The PDK used here is ASAP7 with modified .lib files: the timing, capacitance and power values were changed, while the .lef, .gds and wire RC files are unchanged. All results below are for the modified .lib, and differ from what the original PDK gives.

## src/rtl/fixed_divide.sv

```systemverilog
// fixed_divide
//
// Iterative signed fixed-point divider, c = a / b. Both operands and the
// result share one two's-complement fixed-point format. One quotient bit is
// produced per clock using a restoring shift-subtract loop on magnitudes. The
// sign is applied and the range is checked at the end.
//
// Parameters
//   BITS       total word width of a, b and c
//   PRECISION  format string; its last two characters give the decimal
//              number of fraction bits (e.g. "FIXED_04_04" -> 4)
//
// Ports
//   clk          clock, rising edge
//   rst_n        asynchronous active-low reset
//   in_valid     operands valid
//   in_ready     divider idle, operands accepted when in_valid is also high
//   a, b         dividend, divisor
//   out_valid    one-cycle pulse, c and flags valid
//   c            quotient
//   div_by_zero  result flag: divisor was zero
//   overflow     result flag: true quotient does not fit in BITS
//
// Build option
//   FIXED_DIVIDE_SATURATE_EN  when defined, overflow and divide-by-zero
//                             saturate c. Otherwise overflow wraps and
//                             divide-by-zero returns 0.
//
// state | meaning
// ------+------------------------------------------------------------
// IDLE  | waiting for operands, in_ready high
// BUSY  | shift-subtract iterations, one quotient bit per cycle
// DONE  | result presented for one cycle, out_valid high

module fixed_divide #(
    parameter int          BITS      = 8,
    parameter logic [87:0] PRECISION = "FIXED_04_04"
) (
    input  logic                   clk,
    input  logic                   rst_n,
    input  logic                   in_valid,
    output logic                   in_ready,
    input  logic signed [BITS-1:0] a,
    input  logic signed [BITS-1:0] b,
    output logic                   out_valid,
    output logic signed [BITS-1:0] c,
    output logic                   div_by_zero,
    output logic                   overflow
);

    localparam int FRACTION = 10 * (int'(PRECISION[15:8]) - 48)
                            + (int'(PRECISION[7:0]) - 48);
    localparam int N  = BITS + FRACTION;
    localparam int CW = (N > 1) ? $clog2(N) : 1;

    localparam logic [CW-1:0]   CNT_INIT  = CW'(N - 1);
    // Largest magnitudes that still fit for a negative / positive result.
    localparam logic [N-1:0]    Q_LIM_NEG = N'(1) << (BITS - 1);
    localparam logic [N-1:0]    Q_LIM_POS = Q_LIM_NEG - N'(1);
    localparam logic [BITS-1:0] SAT_POS   = {1'b0, {(BITS-1){1'b1}}};
    localparam logic [BITS-1:0] SAT_NEG   = {1'b1, {(BITS-1){1'b0}}};

    typedef enum logic [1:0] {
        IDLE = 2'd0,
        BUSY = 2'd1,
        DONE = 2'd2
    } state_t;

    state_t state, state_nxt;

    logic [CW-1:0]   cnt;
    logic            sign;
    logic [BITS-1:0] b_mag;
    logic [N-1:0]    dq;      // dividend bits shift out the top, quotient bits shift in the bottom
    logic [BITS:0]   rem;

    logic            accept;
    logic [BITS-1:0] a_abs;
    logic [BITS-1:0] b_abs;
    logic [BITS:0]   rem_shift;
    logic [BITS+1:0] rem_diff;
    logic            ge;
    logic [BITS:0]   rem_nxt;
    logic [N-1:0]    dq_nxt;
    logic [BITS-1:0] q_low_signed;
    logic            fin_ovf;
    logic [BITS-1:0] fin_c;
    logic [BITS-1:0] dz_c;

    // ---------------- FSM ----------------
    always_ff @(posedge clk or negedge rst_n) begin
        if (!rst_n) state <= IDLE;
        else        state <= state_nxt;
    end

    always_comb begin
        state_nxt = state;
        in_ready  = 1'b0;
        out_valid = 1'b0;
        case (state)
            IDLE: begin
                in_ready = 1'b1;
                if (in_valid) state_nxt = (b == '0) ? DONE : BUSY;
            end
            BUSY: begin
                if (cnt == '0) state_nxt = DONE;
            end
            DONE: begin
                out_valid = 1'b1;
                state_nxt = IDLE;
            end
            default: state_nxt = IDLE;
        endcase
    end

    assign accept = in_valid && (state == IDLE);

    // ---------------- datapath ----------------
    always_comb begin
        // Negating the most negative value wraps back to itself, which read
        // as unsigned is exactly 2^(BITS-1), the correct magnitude.
        a_abs = a[BITS-1] ? (~a + 1'b1) : a;
        b_abs = b[BITS-1] ? (~b + 1'b1) : b;

        rem_shift = {rem[BITS-1:0], dq[N-1]};
        rem_diff  = {1'b0, rem_shift} - {2'b00, b_mag};
        // A set top remainder bit means the shifted value exceeds any divisor.
        ge        = rem[BITS] | ~rem_diff[BITS+1];
        rem_nxt   = ge ? rem_diff[BITS:0] : rem_shift;
        dq_nxt    = {dq[N-2:0], ge};

        // Low BITS of the negated magnitude equal the low BITS of the
        // full-width two's-complement result, so only those are formed.
        q_low_signed = sign ? (~dq_nxt[BITS-1:0] + 1'b1) : dq_nxt[BITS-1:0];
        fin_ovf      = sign ? (dq_nxt > Q_LIM_NEG) : (dq_nxt > Q_LIM_POS);
`ifdef FIXED_DIVIDE_SATURATE_EN
        fin_c = fin_ovf ? (sign ? SAT_NEG : SAT_POS) : q_low_signed;
        dz_c  = a[BITS-1] ? SAT_NEG : SAT_POS;
`else
        fin_c = q_low_signed;
        dz_c  = '0;
`endif
    end

    always_ff @(posedge clk or negedge rst_n) begin
        if (!rst_n) begin
            cnt         <= '0;
            sign        <= 1'b0;
            b_mag       <= '0;
            dq          <= '0;
            rem         <= '0;
            c           <= '0;
            div_by_zero <= 1'b0;
            overflow    <= 1'b0;
        end else begin
            if (accept) begin
                sign  <= a[BITS-1] ^ b[BITS-1];
                b_mag <= b_abs;
                dq    <= N'(a_abs) << FRACTION;
                rem   <= '0;
                if (b == '0) begin
                    // No iterations: result is registered now so it is
                    // valid during the DONE cycle that follows.
                    cnt         <= '0;
                    c           <= dz_c;
                    div_by_zero <= 1'b1;
                    overflow    <= 1'b0;
                end else begin
                    cnt <= CNT_INIT;
                end
            end else if (state == BUSY) begin
                rem <= rem_nxt;
                dq  <= dq_nxt;
                if (cnt == '0) begin
                    // Last quotient bit: register the finished result so it
                    // is presented in DONE.
                    c           <= fin_c;
                    overflow    <= fin_ovf;
                    div_by_zero <= 1'b0;
                end else begin
                    cnt <= cnt - CW'(1);
                end
            end
        end
    end

endmodule

```

## config.mk

```make
export PLATFORM = asap7
export DESIGN_NAME = fixed_divide
export DESIGN_NICKNAME = d
export VERILOG_FILES = /design/src/rtl/fixed_divide.sv
export SDC_FILE = /design/constraint.sdc
export NUM_CORES = 1
export LEC_CHECK = 0
export ABC_AREA = 1
export BC_NLDM_LIB_FILES = /design/modified/asap7sc7p5t_AO_RVT_FF_nldm_211120.lib /design/modified/asap7sc7p5t_INVBUF_RVT_FF_nldm_220122.lib /design/modified/asap7sc7p5t_OA_RVT_FF_nldm_211120.lib /design/modified/asap7sc7p5t_SIMPLE_RVT_FF_nldm_211120.lib /design/modified/asap7sc7p5t_SEQ_RVT_FF_nldm_220123.lib
export BUFFER_PORTS_ARGS = -buffer_cell BUFx2_ASAP7_75t_R
export CAP_MARGIN = 5
export CORE_AREA = 1 1 12 12.2
export CORNER = BC
export CTS_BUF_LIST = BUFx8_ASAP7_75t_R
export DETAILED_ROUTE_END_ITERATION = 10
export DIE_AREA = 0 0 13 13.2
export HOLD_SLACK_MARGIN = 10.0
export PLACE_DENSITY = 0.58
export SLEW_MARGIN = 0
export SYNTH_ARGS = -nofsm -noshare
export SYNTH_HDL_FRONTEND = slang
export SYNTH_SLANG_ARGS = --single-unit
```

## constraint.sdc

```tcl
# times in ps, capacitances in fF
create_clock -name clk -period 350 [get_ports clk]
set_input_delay 70 -clock clk [delete_from_list [all_inputs] [get_ports clk]]
set_output_delay 70 -clock clk [all_outputs]
set_load 2 [all_outputs]
```

## asap7_excerpts/config.mk

```make
# Some lines of asap7/config.mk
# The design's config.mk overrides what is set with ?=.
export DONT_USE_CELLS          = *x1p*_ASAP7* *xp*_ASAP7*
export DONT_USE_CELLS          += SDF* ICG*
export IO_PLACER_H             ?= M4
export IO_PLACER_V             ?= M5
export MIN_ROUTING_LAYER       ?= M2
export MIN_CLK_ROUTING_LAYER   ?= M4
export MAX_ROUTING_LAYER       ?= M7
```

## asap7_excerpts/tech.lef

```lef
# Some lines of asap7/lef/asap7_tech_1x_201209.lef
LAYER M2
  TYPE ROUTING ;
  DIRECTION HORIZONTAL ;
  WIDTH 0.018 ;
  PITCH 0.045 0.036 ;
END M2
LAYER M3
  TYPE ROUTING ;
  DIRECTION VERTICAL ;
  PITCH 0.036 ;
  WIDTH 0.018 ;
END M3
LAYER M4
  TYPE ROUTING ;
  DIRECTION HORIZONTAL ;
  PITCH 0.048 ;
  WIDTH 0.024 ;
END M4
LAYER M5
  TYPE ROUTING ;
  DIRECTION VERTICAL ;
  PITCH 0.048 ;
  WIDTH 0.024 ;
END M5
LAYER M6
  TYPE ROUTING ;
  DIRECTION HORIZONTAL ;
  PITCH 0.064 ;
  WIDTH 0.032 ;
END M6
LAYER M7
  TYPE ROUTING ;
  DIRECTION VERTICAL ;
  PITCH 0.064 ;
  WIDTH 0.032 ;
  TYPE ROUTING ;
  DIRECTION VERTICAL ;
END M7
# Some lines of asap7/lef/asap7sc7p5t_28_R_1x_220121a.lef
SITE asap7sc7p5t
  CLASS CORE ;
  SIZE 0.054 BY 0.270 ;
END asap7sc7p5t
```

## asap7_excerpts/setRC.tcl

```tcl
# Some lines of asap7/setRC.tcl
# kohm/um and fF/um, for estimates until the routed wires are extracted.
set_layer_rc -layer M2 -resistance 4.62311E-02 -capacitance 1.84542E-01
set_layer_rc -layer M3 -resistance 3.63251E-02 -capacitance 1.53955E-01
set_layer_rc -layer M4 -resistance 2.03083E-02 -capacitance 1.89434E-01
set_layer_rc -layer M5 -resistance 1.93005E-02 -capacitance 1.71593E-01
set_layer_rc -layer M6 -resistance 1.18619E-02 -capacitance 1.76146E-01
set_layer_rc -layer M7 -resistance 1.25311E-02 -capacitance 1.47030E-01
set_wire_rc -signal -resistance 3.23151E-02 -capacitance 1.73323E-01
set_wire_rc -clock -resistance 5.13971E-02 -capacitance 1.44549E-01
```

## asap7_excerpts/modified/cells.lib

```liberty
/* Modified .lib (not the original ASAP7 values) */
/* An excerpt, not the whole library; the values are the modified ones that the flow read. Cells:
   for some kinds of gate, the type with the most instances after synthesis of the first run. Some
   cells of the worst setup path after layout of the first run are included. Some of that path's
   arcs have their delay table, with only the index points near the path's slews and loads. Further
   tables are examples, with their first few index points only. All files have the units and
   conditions of the first. Everything else is left out. */
/* /design/modified/asap7sc7p5t_AO_RVT_FF_nldm_211120.lib (modified) */
library (asap7sc7p5t_AO_RVT_FF_nldm_211120) {
  delay_model : table_lookup;
  capacitive_load_unit (1,ff);
  leakage_power_unit : "1pW";
  time_unit : "1ps";
  voltage_unit : "1V";
  input_threshold_pct_fall : 50;
  input_threshold_pct_rise : 50;
  nom_voltage : 0.77;
  output_threshold_pct_fall : 50;
  output_threshold_pct_rise : 50;
  slew_lower_threshold_pct_fall : 10;
  slew_lower_threshold_pct_rise : 10;
  slew_upper_threshold_pct_fall : 90;
  slew_upper_threshold_pct_rise : 90;
  lu_table_template (delay_template_7x7_x1) {
    variable_1 : input_net_transition;
    variable_2 : total_output_net_capacitance;
  }
  power_lut_template (power_template_7x7_x1) {
    variable_1 : input_transition_time;
    variable_2 : total_output_net_capacitance;
  }
  cell (AO21x1_ASAP7_75t_R) {
    area : 0.08748;
    leakage_power () {
      value : 173.872;
    }
    pin (Y) {
      direction : output;
      function : "(A1 * A2) + (B)";
      max_capacitance : 46.08;
      timing () {
        related_pin : "A1";
        timing_sense : positive_unate;
        timing_type : combinational;
        cell_rise (delay_template_7x7_x1) {
          index_1 ("5, 10");
          index_2 ("0.72, 1.44");
          values ( \
            "13.413, 15.8874", \
            "14.3681, 16.8465" \
          );
        }
      }
      internal_power () {
        related_pin : "B";
        when : "(!A1 * !A2)";
        rise_power (power_template_7x7_x1) {
          index_1 ("5, 10, 20");
          index_2 ("0.72, 1.44");
          values ( \
            "0.112107, 0.117381", \
            "0.106724, 0.111064", \
            "0.103572, 0.107506" \
          );
        }
      }
    }
    pin (A1) {
      direction : input;
      capacitance : 0.688209;
      rise_capacitance : 0.688209;
      fall_capacitance : 0.678873;
    }
    pin (A2) {
      direction : input;
      capacitance : 0.703932;
      rise_capacitance : 0.703932;
      fall_capacitance : 0.703741;
    }
    pin (B) {
      direction : input;
      capacitance : 0.704254;
      rise_capacitance : 0.695768;
      fall_capacitance : 0.704254;
    }
  }
}
/* /design/modified/asap7sc7p5t_INVBUF_RVT_FF_nldm_220122.lib (modified) */
library (asap7sc7p5t_INVBUF_RVT_FF_nldm_211120) {
  lu_table_template (delay_template_7x7_x1) {
    variable_1 : input_net_transition;
    variable_2 : total_output_net_capacitance;
  }
  cell (BUFx3_ASAP7_75t_R) {
    area : 0.08748;
    leakage_power () {
      value : 181.346;
    }
    pin (Y) {
      direction : output;
      function : "A";
      max_capacitance : 92.16;
    }
    pin (A) {
      direction : input;
      capacitance : 0.651902;
      rise_capacitance : 0.651764;
      fall_capacitance : 0.651902;
    }
  }
  cell (BUFx6f_ASAP7_75t_R) {
    area : 0.1458;
    pin (Y) {
      direction : output;
      function : "A";
      max_capacitance : 184.32;
      timing () {
        related_pin : "A";
        timing_sense : positive_unate;
        timing_type : combinational;
        cell_rise (delay_template_7x7_x1) {
          index_1 ("10, 20");
          index_2 ("2.88, 5.76");
          values ( \
            "24.6175, 27.8794", \
            "29.5105, 32.8102" \
          );
        }
        cell_fall (delay_template_7x7_x1) {
          index_1 ("40, 80");
          index_2 ("2.88, 5.76, 11.52");
          values ( \
            "40.2496, 43.5987, 49.0722", \
            "52.1994, 55.8413, 61.7278" \
          );
        }
      }
    }
    pin (A) {
      direction : input;
      capacitance : 1.25317;
      rise_capacitance : 1.25317;
      fall_capacitance : 1.24984;
    }
  }
  cell (INVx1_ASAP7_75t_R) {
    area : 0.04374;
    leakage_power () {
      value : 86.7591;
    }
    pin (Y) {
      direction : output;
      function : "!A";
      max_capacitance : 46.08;
      timing () {
        related_pin : "A";
        timing_sense : negative_unate;
        timing_type : combinational;
        cell_rise (delay_template_7x7_x1) {
          index_1 ("5, 10, 20");
          index_2 ("0.72, 1.44, 2.88");
          values ( \
            "7.05284, 9.73459, 14.9859", \
            "9.05991, 12.0182, 17.2458", \
            "11.9003, 15.8298, 22.0218" \
          );
        }
      }
    }
    pin (A) {
      direction : input;
      capacitance : 0.683716;
      rise_capacitance : 0.683678;
      fall_capacitance : 0.683716;
    }
  }
}
/* /design/modified/asap7sc7p5t_OA_RVT_FF_nldm_211120.lib (modified) */
library (asap7sc7p5t_OA_RVT_FF_nldm_211120) {
  lu_table_template (delay_template_7x7_x1) {
    variable_1 : input_net_transition;
    variable_2 : total_output_net_capacitance;
  }
  power_lut_template (power_template_7x7_x1) {
    variable_1 : input_transition_time;
    variable_2 : total_output_net_capacitance;
  }
  cell (OAI21x1_ASAP7_75t_R) {
    area : 0.11664;
    leakage_power () {
      value : 254.577;
    }
    pin (Y) {
      direction : output;
      function : "(!A1 * !A2) + (!B)";
      max_capacitance : 46.08;
      timing () {
        related_pin : "A1";
        timing_sense : negative_unate;
        timing_type : combinational;
        cell_rise (delay_template_7x7_x1) {
          index_1 ("5, 10, 20");
          index_2 ("0.72, 1.44");
          values ( \
            "7.70034, 9.63544", \
            "9.22082, 11.1256", \
            "11.7583, 14.1142" \
          );
        }
      }
      internal_power () {
        related_pin : "B";
        when : "(!A1 * A2)";
        rise_power (power_template_7x7_x1) {
          index_1 ("5, 10, 20");
          index_2 ("0.72, 1.44, 2.88");
          values ( \
            "0.394531, 0.40216, 0.41277", \
            "0.385392, 0.389995, 0.399722", \
            "0.385501, 0.388994, 0.392634" \
          );
        }
      }
    }
    pin (A1) {
      direction : input;
      capacitance : 1.38792;
      rise_capacitance : 1.38792;
      fall_capacitance : 1.37191;
    }
    pin (A2) {
      direction : input;
      capacitance : 1.20839;
      rise_capacitance : 1.20692;
      fall_capacitance : 1.20839;
    }
    pin (B) {
      direction : input;
      capacitance : 1.54436;
      rise_capacitance : 1.54366;
      fall_capacitance : 1.54436;
    }
  }
}
/* /design/modified/asap7sc7p5t_SIMPLE_RVT_FF_nldm_211120.lib (modified) */
library (asap7sc7p5t_SIMPLE_RVT_FF_nldm_250407) {
  lu_table_template (delay_template_7x7) {
    variable_1 : input_net_transition;
    variable_2 : total_output_net_capacitance;
  }
  cell (AND3x1_ASAP7_75t_R) {
    area : 0.08748;
    cell_leakage_power : 152.178;
    leakage_power () {
      value : 152.178;
    }
    pin (Y) {
      direction : output;
      function : "(A * B * C)";
      max_capacitance : 46.08;
      timing () {
        related_pin : "A";
        timing_sense : positive_unate;
        timing_type : combinational;
        cell_rise (delay_template_7x7) {
          index_1 ("5, 10, 20");
          index_2 ("0.72, 1.44");
          values ( \
            "26.7774, 31.1295", \
            "28.9122, 33.24", \
            "33.1438, 37.4943" \
          );
        }
      }
    }
    pin (A) {
      direction : input;
      capacitance : 0.79052;
      rise_capacitance : 0.789431;
      fall_capacitance : 0.79052;
    }
    pin (B) {
      direction : input;
      capacitance : 0.741061;
      rise_capacitance : 0.741061;
      fall_capacitance : 0.727544;
    }
    pin (C) {
      direction : input;
      capacitance : 0.780955;
      rise_capacitance : 0.780955;
      fall_capacitance : 0.766508;
    }
  }
  cell (FAx1_ASAP7_75t_R) {
    area : 0.20412;
    cell_leakage_power : 397.024;
    leakage_power () {
      value : 397.024;
    }
    pin (CON) {
      direction : output;
      function : "(!A * !B) + (!A * !CI) + (!B * !CI)";
      max_capacitance : 46.08;
      timing () {
        related_pin : "A";
        timing_sense : negative_unate;
        timing_type : combinational;
        cell_rise (delay_template_7x7) {
          index_1 ("5, 10, 20");
          index_2 ("0.72, 1.44, 2.88");
          values ( \
            "23.1761, 29.4129, 41.7495", \
            "25.4107, 31.6684, 44.0416", \
            "29.4984, 35.7558, 48.1602" \
          );
        }
      }
    }
    pin (SN) {
      direction : output;
      function : "(A * B * !CI) + (A * !B * CI) + (!A * B * CI) + (!A * !B * !CI)";
      max_capacitance : 46.08;
    }
    pin (A) {
      direction : input;
      capacitance : 2.08415;
      rise_capacitance : 2.08415;
      fall_capacitance : 2.08223;
    }
    pin (B) {
      direction : input;
      capacitance : 2.28682;
      rise_capacitance : 2.28348;
      fall_capacitance : 2.28682;
    }
    pin (CI) {
      direction : input;
      capacitance : 1.68432;
      rise_capacitance : 1.68202;
      fall_capacitance : 1.68432;
    }
  }
  cell (NAND2x1_ASAP7_75t_R) {
    area : 0.08748;
    cell_leakage_power : 108.804;
    leakage_power () {
      value : 108.804;
    }
    pin (Y) {
      direction : output;
      function : "(!A) + (!B)";
      max_capacitance : 46.08;
      timing () {
        related_pin : "A";
        timing_sense : negative_unate;
        timing_type : combinational;
        cell_rise (delay_template_7x7) {
          index_1 ("5, 10, 20");
          index_2 ("0.72, 1.44, 2.88");
          values ( \
            "10.3141, 12.9771, 18.1536", \
            "12.494, 15.1729, 20.3846", \
            "16.3514, 19.5389, 24.9561" \
          );
        }
      }
    }
    pin (A) {
      direction : input;
      capacitance : 1.55373;
      rise_capacitance : 1.55373;
      fall_capacitance : 1.50525;
    }
    pin (B) {
      direction : input;
      capacitance : 1.55599;
      rise_capacitance : 1.55367;
      fall_capacitance : 1.55599;
    }
  }
  cell (NOR2x1_ASAP7_75t_R) {
    area : 0.08748;
    cell_leakage_power : 107.801;
    leakage_power () {
      value : 107.801;
    }
    pin (Y) {
      direction : output;
      function : "(!A * !B)";
      max_capacitance : 46.08;
    }
    pin (A) {
      direction : input;
      capacitance : 1.14391;
      rise_capacitance : 1.10539;
      fall_capacitance : 1.14391;
    }
    pin (B) {
      direction : input;
      capacitance : 1.1594;
      rise_capacitance : 1.1594;
      fall_capacitance : 1.15734;
    }
  }
  cell (NOR2x2_ASAP7_75t_R) {
    area : 0.1458;
    pin (Y) {
      direction : output;
      function : "(!A * !B)";
      max_capacitance : 92.16;
      timing () {
        related_pin : "A";
        timing_sense : negative_unate;
        timing_type : combinational;
        cell_rise (delay_template_7x7) {
          index_1 ("5, 10, 20");
          index_2 ("1.44, 2.88");
          values ( \
            "9.0835, 11.648", \
            "10.6819, 13.3356", \
            "12.7459, 15.9202" \
          );
        }
      }
    }
    pin (A) {
      direction : input;
      capacitance : 2.21373;
      rise_capacitance : 2.14072;
      fall_capacitance : 2.21373;
    }
    pin (B) {
      direction : input;
      capacitance : 2.33791;
      rise_capacitance : 2.33791;
      fall_capacitance : 2.33348;
    }
  }
  cell (OR5x1_ASAP7_75t_R) {
    area : 0.11664;
    cell_leakage_power : 78.6523;
    leakage_power () {
      value : 78.6523;
    }
    pin (Y) {
      direction : output;
      function : "(A) + (B) + (C) + (D) + (E)";
      max_capacitance : 46.08;
      timing () {
        related_pin : "A";
        timing_sense : positive_unate;
        timing_type : combinational;
        cell_rise (delay_template_7x7) {
          index_1 ("5, 10");
          index_2 ("0.72, 1.44, 2.88");
          values ( \
            "15.2666, 17.9943, 22.9441", \
            "17.2012, 19.9284, 24.8901" \
          );
        }
      }
    }
    pin (A) {
      direction : input;
      capacitance : 0.697828;
      rise_capacitance : 0.697828;
      fall_capacitance : 0.695486;
    }
    pin (B) {
      direction : input;
      capacitance : 0.642648;
      rise_capacitance : 0.628633;
      fall_capacitance : 0.642648;
    }
    pin (C) {
      direction : input;
      capacitance : 0.640183;
      rise_capacitance : 0.625488;
      fall_capacitance : 0.640183;
    }
    pin (D) {
      direction : input;
      capacitance : 0.640682;
      rise_capacitance : 0.624846;
      fall_capacitance : 0.640682;
    }
    pin (E) {
      direction : input;
      capacitance : 0.690828;
      rise_capacitance : 0.673983;
      fall_capacitance : 0.690828;
    }
  }
  cell (TIEHIx1_ASAP7_75t_R) {
    area : 0.04374;
    cell_leakage_power : 1.85942;
    leakage_power () {
      value : 1.85942;
    }
    pin (H) {
      direction : output;
      function : "1";
    }
  }
  cell (XOR2x2_ASAP7_75t_R) {
    area : 0.16038;
    cell_leakage_power : 261.815;
    leakage_power () {
      value : 261.815;
    }
    pin (Y) {
      direction : output;
      function : "(A * !B) + (!A * B)";
      max_capacitance : 92.16;
      timing () {
        related_pin : "A";
        timing_sense : non_unate;
        timing_type : combinational;
        cell_rise (delay_template_7x7) {
          index_1 ("5, 10, 20");
          index_2 ("1.44, 2.88");
          values ( \
            "24.175, 26.8806", \
            "25.7107, 28.4206", \
            "28.3813, 31.0935" \
          );
        }
      }
    }
    pin (A) {
      direction : input;
      capacitance : 0.955993;
      rise_capacitance : 0.88197;
      fall_capacitance : 0.955993;
    }
    pin (B) {
      direction : input;
      capacitance : 1.03847;
      rise_capacitance : 1.03847;
      fall_capacitance : 1.03219;
    }
  }
}
/* /design/modified/asap7sc7p5t_SEQ_RVT_FF_nldm_220123.lib (modified) */
library (asap7sc7p5t_SEQ_RVT_FF_nldm_220123) {
  lu_table_template (delay_template_7x7) {
    variable_1 : input_net_transition;
    variable_2 : total_output_net_capacitance;
  }
  power_lut_template (passive_power_template_7x1) {
    variable_1 : input_transition_time;
  }
  cell (DFFASRHQNx1_ASAP7_75t_R) {
    area : 0.37908;
    leakage_power () {
      value : 326.047;
    }
    pin (QN) {
      direction : output;
      function : "IQN";
      max_capacitance : 46.08;
      timing () {
        related_pin : "CLK";
        timing_sense : non_unate;
        timing_type : rising_edge;
        cell_fall (delay_template_7x7) {
          index_1 ("20, 40, 80");
          index_2 ("2.88, 5.76");
          values ( \
            "97.5993, 115.994", \
            "105.502, 123.912", \
            "116.03, 134.431" \
          );
        }
      }
    }
    pin (CLK) {
      direction : input;
      capacitance : 0.583656;
      rise_capacitance : 0.583656;
      fall_capacitance : 0.583431;
      internal_power () {
        when : "(!D * !RESETN * !SETN * !QN)";
        rise_power (passive_power_template_7x1) {
          index_1 ("5, 10");
          values ( \
            "0.297705, 0.293397" \
          );
        }
      }
    }
    pin (D) {
      direction : input;
      capacitance : 0.723178;
      rise_capacitance : 0.723178;
      fall_capacitance : 0.719793;
    }
    pin (RESETN) {
      direction : input;
      capacitance : 0.931374;
      rise_capacitance : 0.931374;
      fall_capacitance : 0.928351;
    }
    pin (SETN) {
      direction : input;
      capacitance : 1.35077;
      rise_capacitance : 1.34805;
      fall_capacitance : 1.35077;
    }
    ff (IQN,IQNN) {
      clear : "!SETN";
      clocked_on : "CLK";
      next_state : "!D";
      preset : "!RESETN";
    }
  }
}
```

(results with the modified .lib)
== Yosys cells after proc, flatten, opt, wreduce, memory -nomap -nowiden ==
Cells that the tools add are included.

* Register bits after elaboration: 46
* Output and inout port bits: 12
* Input bits: 19

* Add/subtract/negate cells: 5
* Multiplexer cells: 31
* Reductions and logical operators: 9
* Equality and inequality tests: 6
* $lt $le $gt $ge: 2
* Bitwise logic cells: 6

{| class="wikitable"
|+ Operators with widths
! cell !! number
|-
| $mux W8 || 7
|-
| $mux W9 || 3
|-
| $add A8 B1 Y8 const B || 3
|-
| $mux W12 || 2
|-
| $not A8 Y8 || 3
|-
| $mux W4 || 4
|-
| $gt A12 B7 Y1 const B || 1
|-
| $gt A12 B8 Y1 const B || 1
|-
| $mux W1 || 11
|-
| $sub A9 B8 Y10 || 1
|-
| $logic_not A8 Y1 || 1
|-
| $mux W2 || 3
|-
| $logic_not A4 Y1 || 1
|-
| $ne A2 B1 Y1 const B || 2
|-
| $ne A2 B2 Y1 const B || 2
|-
| $pmux W2 S2 || 1
|-
| $reduce_and A2 Y1 || 2
|-
| $reduce_bool A2 Y1 || 2
|-
| $sub A4 B1 Y4 const B || 1
|-
| $reduce_and A3 Y1 || 1
|-
| $eq A2 B1 Y1 const B || 1
|-
| $eq A2 B2 Y1 const B || 1
|-
| $logic_not A2 Y1 || 1
|-
| $logic_and A1 B1 Y1 || 1
|-
| other kinds (3) || 3
|}

== Longest topological paths before layout ==
Gate-level depths: netlist of the first run.

* Depth in word-level cells: 9
* Mapped depth: 10
* Gate-level depth less buffers: 9

== Least setup slack after synthesis of the first run ==
No wires, ideal clock.

* Path kind: register to register
* Start: register rem[6]
* End: register rem[0]
* Stages on the path, launching flop included: 9
* Path slack: 16.1 ps
* Arrival time: 301.5 ps
* Setup time: 32.4 ps
* Clock period less this slack: 333.9 ps
* Data required time: 317.6 ps
* Cells stage by stage: DFFASRHQNx1 XNOR2x2 NAND2x2 NOR2x2 AOI21x1 BUFx12f NOR2x2 AO21x1 OAI22x1

* Word-level cells in the longest chain between the ends: 6

{| class="wikitable"
|+ RTL lines
! element !! RTL line !! text
|-
| from (decl) || 75 || <nowiki>logic [BITS:0] rem;</nowiki>
|-
| from (signal assigned) || 172 || <nowiki>rem <= rem_nxt;</nowiki>
|-
| $sub A9 B8 Y10 || 126 || <nowiki>rem_diff = {1'b0, rem_shift} - {2'b00, b_mag};</nowiki>
|-
| $not A1 Y1 || 128 || <nowiki>ge = rem[BITS] | ~rem_diff[BITS+1];</nowiki>
|-
| $or A1 B1 Y1 || 128 ||
|-
| $mux W9 || 129 || <nowiki>rem_nxt = ge ? rem_diff[BITS:0] : rem_shift;</nowiki>
|-
| $mux W9 || 171 || <nowiki>end else if (state == BUSY) begin</nowiki>
|-
| $mux W9 || 156 || <nowiki>if (accept) begin</nowiki>
|}

Every way passes these cells. The select of a mux whose other input is x is not followed.
A chain may end at the register's enable or synchronous reset.

== Worst setup path after layout of the first run ==
* Start: register state[1]
* End: output port out_valid

* Word-level cells in the longest chain between the ends: 2

{| class="wikitable"
|+ RTL lines
! element !! RTL line !! text
|-
| from (decl) || 69 || <nowiki>state_t state, state_nxt;</nowiki>
|-
| from (signal assigned) || 93 || <nowiki>else state <= state_nxt;</nowiki>
|-
| $eq A2 B2 Y1 || 100 || <nowiki>case (state)</nowiki>
|-
| $mux W1 || 100 ||
|-
| to (decl) || 45 || <nowiki>output logic out_valid,</nowiki>
|}

Every way passes these cells.

== Cells and area after synthesis of the first run, for the excerpt's cell types ==
{| class="wikitable"
|+ Instances and area
! library cell !! number !! area of all instances (um^2)
|-
| INVx1 || 50 || 2.187
|-
| DFFASRHQNx1 || 46 || 17.438
|-
| AO21x1 || 40 || 3.499
|-
| NOR2x1 || 36 || 3.149
|-
| OAI21x1 || 30 || 3.499
|-
| XOR2x2 || 14 || 2.245
|-
| NAND2x1 || 10 || 0.875
|-
| NOR2x2 || 5 || 0.729
|-
| AND3x1 || 5 || 0.437
|-
| BUFx3 || 5 || 0.437
|-
| OR5x1 || 3 || 0.350
|-
| BUFx6f || 2 || 0.292
|-
| FAx1 || 1 || 0.204
|-
| TIEHIx1 || 1 || 0.044
|-
| types not in the excerpt (23) || 90 || 11.474
|-
| total || 338 || 46.860
|}

== Cell delays on the worst setup path of the routed design of the first run ==
With extracted wires. A load is pins plus wire; the timer also models wire resistance, so a delay can differ from the table's value at that load.

* Path kind: register to output
* Launch clock arrival: 76.0 ps

{| class="wikitable"
|+ Arc by arc
! library cell !! arc !! transitions !! wire delay to the input (ps) !! input slew (ps) !! fanout !! load capacitance (fF) !! cell delay (ps) !! output arrival (ps)
|-
| DFFASRHQNx1 || CLK->QN || rise->fall || 0.0 || 27.2 || 3 || 4.46 || 110.3 || 186.2
|-
| BUFx6f || A->Y || fall->fall || 0.3 || 69.2 || 2 || 3.02 || 49.1 || 235.6
|-
| NOR2x2 || A->Y || fall->rise || 0.2 || 15.7 || 1 || 1.46 || 11.9 || 247.7
|-
| BUFx6f || A->Y || rise->rise || 0.2 || 19.1 || 1 || 2.13 || 28.1 || 276.0
|}

* Arrival time: 276.2 ps
* Data required time: 280.0 ps
* Path slack: 3.8 ps

(results with the modified .lib)
==> impl_metrics.prom, run 1 <==
# TYPE chip_impl_metric gauge
chip_impl_metric{name="netlist_instances",unit=""} 338
chip_impl_metric{name="max_cap_violations",unit=""} 0
chip_impl_metric{name="synth_seq_cells",unit=""} 46
chip_impl_metric{name="drt-vias-per-instance",unit=""} 6.36
chip_impl_metric{name="die_w",unit="um"} 13
chip_impl_info{name="synth_area_leader_cell",value="DFFASRHQNx1_ASAP7_75t_R"} 1
chip_impl_metric{name="final.fill_count",unit=""} 665
chip_impl_metric{name="grt_max_degree",unit=""} 25
chip_impl_metric{name="power.total",unit="mW"} 1.66
chip_impl_metric{name="placedInstanceArea",unit="um2"} 53.7
chip_impl_metric{name="place_hpwl",unit="um"} 692
chip_impl_metric{name="core_area",unit="um2"} 121
chip_impl_metric{name="initial_utilization",unit="%"} 38.6
chip_impl_metric{name="worst_slew_margin_rel",unit="%"} 57.4
chip_impl_metric{name="groute.usage.overall",unit="%"} 6.64
chip_impl_metric{name="remaining_drc_errors",unit=""} 0
chip_impl_info{name="yosys.cell_count.top_type",value="INVx1_ASAP7_75t_R"} 1
chip_impl_info{name="synth_top_flop_cell",value="DFFASRHQNx1_ASAP7_75t_R"} 1
chip_impl_info{name="worst_setup_path_start_kind",value="register"} 1
chip_impl_metric{name="wl_m2",unit="um"} 365
chip_impl_info{name="cts_root_buffer",value="BUFx8_ASAP7_75t_R"} 1
chip_impl_metric{name="drt-initial-drc-count",unit=""} 71
chip_impl_metric{name="netlist_area",unit="um2"} 46.9
chip_impl_info{name="grt_setup_unrepaired",value="true"} 1
chip_impl_metric{name="numClockSinks",unit=""} 46
chip_impl_metric{name="grt_overflow",unit=""} 0
chip_impl_metric{name="m3_wirelength",unit="um"} 433
chip_impl_info{name="netlist_top_cells_count",value="INVx1_ASAP7_75t_R, DFFASRHQNx1_ASAP7_75t_R, AO21x1_ASAP7_75t_R"} 1
chip_impl_metric{name="finalHoldWorstSlack",unit="ps"} 13.2
chip_impl_info{name="tritoncts",value="done"} 1
chip_impl_info{name="type_of_the_tightest_min_delay_check",value="in -> reg"} 1
chip_impl_metric{name="slew_viol_final",unit=""} 0
chip_impl_metric{name="port_buffers",unit=""} 30
chip_impl_info{name="outcome",value="finished clean"} 1
chip_impl_metric{name="clock_skew",unit="ps"} 4.74
chip_impl_metric{name="drt_pre_antenna_iters",unit=""} 3
chip_impl_metric{name="gpl.final_weighted_congestion",unit=""} 0.539
chip_impl_metric{name="detailroute.via_count",unit=""} 3286
chip_impl_metric{name="leakage",unit="nW"} 52.2
chip_impl_metric{name="synthDistinctLibCells",unit=""} 37
chip_impl_metric{name="power.density_cell_area",unit="nW/um2"} 29700
chip_impl_metric{name="ctsLongestPathBuffers",unit=""} 2
chip_impl_metric{name="number_of_rows_in_the_core_area",unit=""} 41
chip_impl_metric{name="setup-tns-final",unit="ps"} 0
chip_impl_info{name="netlist_top_cells_area",value="DFFASRHQNx1_ASAP7_75t_R, AO21x1_ASAP7_75t_R, OAI21x1_ASAP7_75t_R"} 1
chip_impl_metric{name="grt_first_pass_wirelength",unit="um"} 1470
chip_impl_metric{name="postLayoutCellArea",unit="um2"} 56.0
chip_impl_metric{name="post_synthesis_async_set_or_reset_flop_share",unit="%"} 100
chip_impl_metric{name="numCtsBuffers",unit=""} 5
chip_impl_info{name="routed.top_layer",value="M5"} 1
chip_impl_metric{name="n_antenna_cell",unit=""} 0
chip_impl_metric{name="worst_ep_required_time",unit="ps"} 280
chip_impl_metric{name="final_nets",unit=""} 454
chip_impl_metric{name="floorplan.die_area",unit="um2"} 172
chip_impl_metric{name="max_ir_drop_vdd",unit="uV"} 7190
chip_impl_metric{name="post_drt_wl_per_cell",unit="um"} 1.71
chip_impl_metric{name="final-hold-violation-count",unit=""} 0
chip_impl_info{name="crit_path_end_kind",value="primary output"} 1
chip_impl_metric{name="postSynthAreaPerCell",unit="um2"} 0.139
chip_impl_metric{name="clock_transition_at_path_regs",unit="ps"} 27
chip_impl_metric{name="areaGrowthSynthToFinish",unit="%"} 19.4
chip_impl_metric{name="floorplan.io_pins",unit=""} 31
chip_impl_metric{name="setup_viol",unit=""} 0
chip_impl_metric{name="h-tree-depth",unit=""} 2
chip_impl_metric{name="totalWireLength",unit="um"} 885
chip_impl_metric{name="grt_pass1_vias",unit=""} 3029
chip_impl_metric{name="critical_path_peak_fanout",unit=""} 3
chip_impl_metric{name="final.min_clock_period",unit="ps"} 346
chip_impl_metric{name="max_clock_freq",unit="GHz"} 2.89
chip_impl_metric{name="m4WireLength",unit="um"} 60
chip_impl_metric{name="drive_above_1_share",unit="%"} 28.3
chip_impl_metric{name="synthesis.yosys.warnings",unit=""} 1
chip_impl_metric{name="dieHeight",unit="um"} 13.2
chip_impl_metric{name="worst_slew_pin_slew",unit="ps"} 136
chip_impl_metric{name="synth_top_cell_area_share",unit="%"} 37.2
chip_impl_metric{name="worst_skew_late_latency",unit="ps"} 78
chip_impl_metric{name="cp.arrival",unit="ps"} 276
chip_impl_metric{name="ys_seq_area_share",unit="%"} 37.2
chip_impl_info{name="criticalPathCategory",value="reg -> out"} 1
chip_impl_metric{name="ant_nets",unit=""} 0
chip_impl_metric{name="period_share",unit="%"} 98.9
==> registers in the layout, summed over array words and instances (netlist names) <==
| register | cells |
|---|---|
| b_mag | 8 |
| c | 8 |
| cnt | 4 |
| div_by_zero | 1 |
| dq | 12 |
| overflow | 1 |
| rem | 9 |
| sign | 1 |
| state | 2 |
==> logic make-up (layout without fill, tap and decap cells) <==
kind of cell | after synthesis | in the layout | synth area share (%)
compound gates | 122 | 122 | 29.9
simple gates | 71 | 71 | 14.7
buf+inv | 71 | 123 | 8.87
flops | 46 | 46 | 37.2
xor+xnor | 25 | 25 | 8.56
fa+ha+maj | 2 | 2 | 0.716
other cells | 1 | 46 | 0.0933
==> power breakdown <==
group | switching, mW | internal (mW) | total (mW)
clock | 0.0761 | 0.0507 | 0.127
combinational | 0.684 | 0.481 | 1.17
sequential | 0.0899 | 0.282 | 0.372
total | 0.850 | 0.814 | 1.66
==> per-stage QoR <==
step	worst slack, ps	instances	util (%)
2_1_floorplan	16.1	383	-
3_3_place_gp	17.8	500	44.3
3_5_place_dp	14.9	500	44.3
4_1_cts	0.481	511	45.5
5_1_grt	-4.09	517	46.1
6_report	3.80	517	46.1
==> area by class of cell <==
type	instances	area, um2	area share, %
Tie cell	46	2.01	3.60
Sequential cell	46	17.4	31.2
Tap cell	82	2.39	4.27
Timing Repair Buffer	59	5.15	9.20
Clock buffer	5	0.875	1.56
Clock inverter	3	0.175	0.313
Inverter	56	2.58	4.61
Multi-Input combinational cell	220	25.3	45.3
==> cells in the final DEF (no fill, tap or decap), drive strengths merged <==
master | Yosys | routed
OAI21 | 30 | 30
AO31 | 3 | 3
AO221 | 1 | 1
OA211 | 1 | 1
OA21 | 4 | 4
XOR2 | 14 | 14
NAND3 | 1 | 1
TIEHI | 1 | 46
AOI22 | 2 | 2
INV | 56 | 59
NAND2 | 13 | 13
AOI211 | 3 | 3
FA | 1 | 1
OR2 | 3 | 3
AND3 | 6 | 6
AO21 | 40 | 40
BUF | 15 | 64
AND4 | 1 | 1
AND2 | 2 | 2
AO32 | 12 | 12
OR5 | 3 | 3
DFFASRHQN | 46 | 46
NOR2 | 41 | 41
MAJ | 1 | 1
XNOR2 | 11 | 11
OAI22 | 13 | 13
OR4 | 1 | 1
AOI21 | 13 | 13
==> path summary, 6_finish.rpt <==
kind                       startpoint         to  slack [ps]  depth (start not counted)
setup / recovery             state[1]  out_valid           4                          3
hold / removal                   b[0]   b_mag[0]          13                          2
min in group asynchronous       rst_n     rem[6]          19                          2
hold reg to reg                cnt[2]     cnt[2]          70                          1
max in group asynchronous       rst_n      dq[4]         219                          3
setup reg to reg               rem[5]     rem[0]           9                          8
==> critical path, stage by stage (launching register included) <==
cell and delay, ps:
DFFASRHQNx1_ASAP7_75t_R 110, BUFx6f_ASAP7_75t_R 49, NOR2x2_ASAP7_75t_R 12, BUFx6f_ASAP7_75t_R 28
==> what timing repair did <==
item / 4_1_cts / 5_1_grt
hold buffers: 1 / 0
hold endpoints to repair: 15 / 0
pin swaps: 0 / 1
gates resized for setup: 5 / 5
gates cloned: 0 / 0
setup buffers: 2 / 6
setup endpoints to repair: 2 / 10
==> metal layers <==
layer	vias up	GRT usage (%)
M6	0	0
M4	21	1.60
M7	-	0
M5	0	1.98
M3	130	12.7
M1	1276	-
M2	1859	16.3
No activity file was read; power rests on OpenSTA's default activity.
==> run 2: changes to the inputs <==
--- a/config.mk
+++ b/config.mk
@@ -7,15 +7,15 @@
 export LEC_CHECK = 0
 export ABC_AREA = 1
 export BC_NLDM_LIB_FILES = /design/modified/asap7sc7p5t_AO_RVT_FF_nldm_211120.lib /design/modified/asap7sc7p5t_INVBUF_RVT_FF_nldm_220122.lib /design/modified/asap7sc7p5t_OA_RVT_FF_nldm_211120.lib /design/modified/asap7sc7p5t_SIMPLE_RVT_FF_nldm_211120.lib /design/modified/asap7sc7p5t_SEQ_RVT_FF_nldm_220123.lib
-export BUFFER_PORTS_ARGS = -buffer_cell BUFx2_ASAP7_75t_R
 export CAP_MARGIN = 5
 export CORE_AREA = 1 1 12 12.2
 export CORNER = BC
 export CTS_BUF_LIST = BUFx8_ASAP7_75t_R
 export DETAILED_ROUTE_END_ITERATION = 10
 export DIE_AREA = 0 0 13 13.2
+export DONT_BUFFER_PORTS = 1
 export HOLD_SLACK_MARGIN = 10.0
-export PLACE_DENSITY = 0.58
+export PLACE_DENSITY = 0.56
 export SLEW_MARGIN = 0
 export SYNTH_ARGS = -nofsm -noshare
 export SYNTH_HDL_FRONTEND = slang
(results with the modified .lib)
==> impl_metrics.prom, run 2 (same netlist as run 1, synthesis figures left out) <==
# TYPE chip_impl_metric gauge
chip_impl_info{name="outcome",value="finished clean"} 1
chip_impl_metric{name="n_antenna_cell",unit=""} 0
chip_impl_metric{name="grt_max_degree",unit=""} 47
chip_impl_metric{name="initial_utilization",unit="%"} 38.6
chip_impl_metric{name="max_cap_violations",unit=""} 0
chip_impl_metric{name="post-place-cells",unit=""} 472
chip_impl_metric{name="drive_above_1_share",unit="%"} 25.7
chip_impl_metric{name="h-tree-depth",unit=""} 2
chip_impl_metric{name="worst_skew_late_latency",unit="ps"} 77
chip_impl_info{name="most-common-layout-cells",value="INVx1_ASAP7_75t_R, DFFASRHQNx1_ASAP7_75t_R, TIEHIx1_ASAP7_75t_R"} 1
chip_impl_metric{name="worst_slew_pin_slew",unit="ps"} 183
chip_impl_metric{name="flip_flop_count_of_the_largest_register_after_layout",unit=""} 12
chip_impl_metric{name="max_clock_freq",unit="GHz"} 2.94
chip_impl_metric{name="grt_first_pass_wirelength",unit="um"} 1470
chip_impl_metric{name="ctsLongestPathBuffers",unit=""} 2
chip_impl_info{name="setup.worst_path.start",value="state[0]"} 1
chip_impl_metric{name="number_of_rows_in_the_core_area",unit=""} 41
chip_impl_metric{name="remaining_drc_errors",unit=""} 0
chip_impl_metric{name="setup_viol",unit=""} 0
chip_impl_metric{name="slew_viol_final",unit=""} 0
chip_impl_info{name="mostFrequentLayoutCell",value="INVx1_ASAP7_75t_R"} 1
chip_impl_metric{name="core_area",unit="um2"} 121
chip_impl_info{name="tritoncts",value="done"} 1
chip_impl_info{name="grt_setup_unrepaired",value="false"} 1
chip_impl_metric{name="place_hpwl",unit="um"} 690
chip_impl_metric{name="worst_slew_margin_rel",unit="%"} 42.8
chip_impl_metric{name="gpl.final_weighted_congestion",unit=""} 0.540
chip_impl_metric{name="totalWireLength",unit="um"} 904
chip_impl_metric{name="drt-vias-per-instance",unit=""} 6.39
chip_impl_metric{name="final_nets",unit=""} 441
chip_impl_metric{name="detailroute.via_count",unit=""} 3216
chip_impl_metric{name="drt-initial-drc-count",unit=""} 80
chip_impl_metric{name="m3_wirelength",unit="um"} 455
chip_impl_metric{name="power.total",unit="mW"} 1.64
chip_impl_info{name="worstReg2RegEnd",value="rem[8]"} 1
chip_impl_metric{name="drt_pre_antenna_iters",unit=""} 4
chip_impl_info{name="routed.top_layer",value="M5"} 1
chip_impl_info{name="cts_root_buffer",value="BUFx8_ASAP7_75t_R"} 1
chip_impl_metric{name="floorplan.io_pins",unit=""} 31
chip_impl_metric{name="dieHeight",unit="um"} 13.2
chip_impl_info{name="reg_top3",value="dq x12, rem x9"} 1
chip_impl_metric{name="clock_transition_at_path_regs",unit="ps"} 28
chip_impl_metric{name="ant_nets",unit=""} 0
chip_impl_metric{name="m4WireLength",unit="um"} 58
chip_impl_metric{name="post_drt_wl_per_cell",unit="um"} 1.80
chip_impl_metric{name="max_ir_drop_vdd",unit="uV"} 6840
chip_impl_metric{name="final.fill_count",unit=""} 662
chip_impl_metric{name="wl_m2",unit="um"} 369
chip_impl_metric{name="final-hold-violation-count",unit=""} 0
chip_impl_info{name="crit_path_end_kind",value="primary output"} 1
chip_impl_info{name="regToRegStartpoint",value="rem[0]"} 1
chip_impl_info{name="criticalPathCategory",value="reg -> out"} 1
chip_impl_metric{name="grt_overflow",unit=""} 0
chip_impl_info{name="worst_setup_path_start_kind",value="register"} 1
chip_impl_metric{name="final-instance-count-excl-fill",unit=""} 503
chip_impl_metric{name="die_w",unit="um"} 13
chip_impl_metric{name="numClockSinks",unit=""} 46
chip_impl_metric{name="worstRegToRegCells",unit=""} 7
chip_impl_metric{name="cp.arrival",unit="ps"} 270
chip_impl_metric{name="port_buffers",unit=""} 0
chip_impl_metric{name="power.density_cell_area",unit="nW/um2"} 30000
chip_impl_metric{name="critical_path_peak_fanout",unit=""} 8
chip_impl_info{name="worstSetupEndpoint",value="out_valid"} 1
chip_impl_metric{name="grt_pass1_vias",unit=""} 3065
chip_impl_info{name="type_of_the_tightest_min_delay_check",value="in -> reg"} 1
chip_impl_metric{name="floorplan.die_area",unit="um2"} 172
chip_impl_metric{name="period_share",unit="%"} 97.2
chip_impl_metric{name="numCtsBuffers",unit=""} 5
chip_impl_metric{name="setup-tns-final",unit="ps"} 0
chip_impl_metric{name="worst_ep_required_time",unit="ps"} 280
chip_impl_metric{name="final.min_clock_period",unit="ps"} 340
chip_impl_metric{name="leakage",unit="nW"} 50.5
chip_impl_info{name="largest-register",value="dq"} 1
chip_impl_metric{name="areaGrowthSynthToFinish",unit="%"} 16.6
chip_impl_metric{name="clock_skew",unit="ps"} 4.15
chip_impl_metric{name="groute.usage.overall",unit="%"} 6.73
chip_impl_metric{name="r2r_setup_slack",unit="ps"} 13
chip_impl_metric{name="layout.core_utilization",unit="%"} 45.0
## run 2: area by class of cell
cell class              instances  area (um2)  area share (%)
multi-input cells             220        25.3            46.3
clock inverters                 2       0.146           0.267
repair buffers                 46        3.92            7.18
flip-flops and latches         46        17.4            31.9
clock buffers                   5       0.875            1.60
tie cells                      46        2.01            3.68
well taps                      82        2.39            4.38
inverters                      56        2.58            4.72
## run 2: routing by layer
metal | track usage, % | vias to the layer above
M1 | - | 1249
M7 | 0 | -
M5 | 1.60 | 0
M6 | 0 | 0
M4 | 2.00 | 16
M2 | 15.3 | 1830
M3 | 13.9 | 121
## run 2: worst min-delay path by stage
stage               cells after the start  slack (ps)  startpoint  endpoint
finish                                  3          16        b[6]  b_mag[7]
detailed placement                      0          47       rst_n    cnt[1]
CTS                                     3          14        b[6]  b_mag[7]
global placement                        0          47       rst_n    cnt[1]
global route                            3          14        b[6]  b_mag[7]
floorplan                               0          38       rst_n  b_mag[0]
## run 2: power by group
| part | switching [mW] | internal, mW | total [mW] |
|---|---|---|---|
| logic | 0.666 | 0.465 | 1.13 |
| clock network | 0.0760 | 0.0507 | 0.127 |
| registers | 0.101 | 0.282 | 0.383 |
## run 2: stage by stage
stage | hold WS, ps | setup WS, ps | instance area [um2]
2_1_floorplan | 37.7 | 16.1 | 48.8
3_3_place_gp | 47.0 | 13.8 | 51.7
3_5_place_dp | 46.8 | 14.1 | 51.7
4_1_cts | 14.2 | 5.64 | 54.4
5_1_grt | 14.1 | 0.00222 | 54.6
6_report | 16.5 | 9.87 | 54.6
## run 2: critical path, cell delays in order (launching register included)
cell and delay [ps]:
DFFASRHQNx1_ASAP7_75t_R 94, BUFx3_ASAP7_75t_R 47, INVx2_ASAP7_75t_R 27, NOR2x1_ASAP7_75t_R 25
## run 2: what timing repair did
item	in CTS	in global routing
endpoints found under the setup margin	2	3
hold buffers	22	0
setup buffers	0	2
pin swaps	1	0
endpoints found under the hold margin	65	0
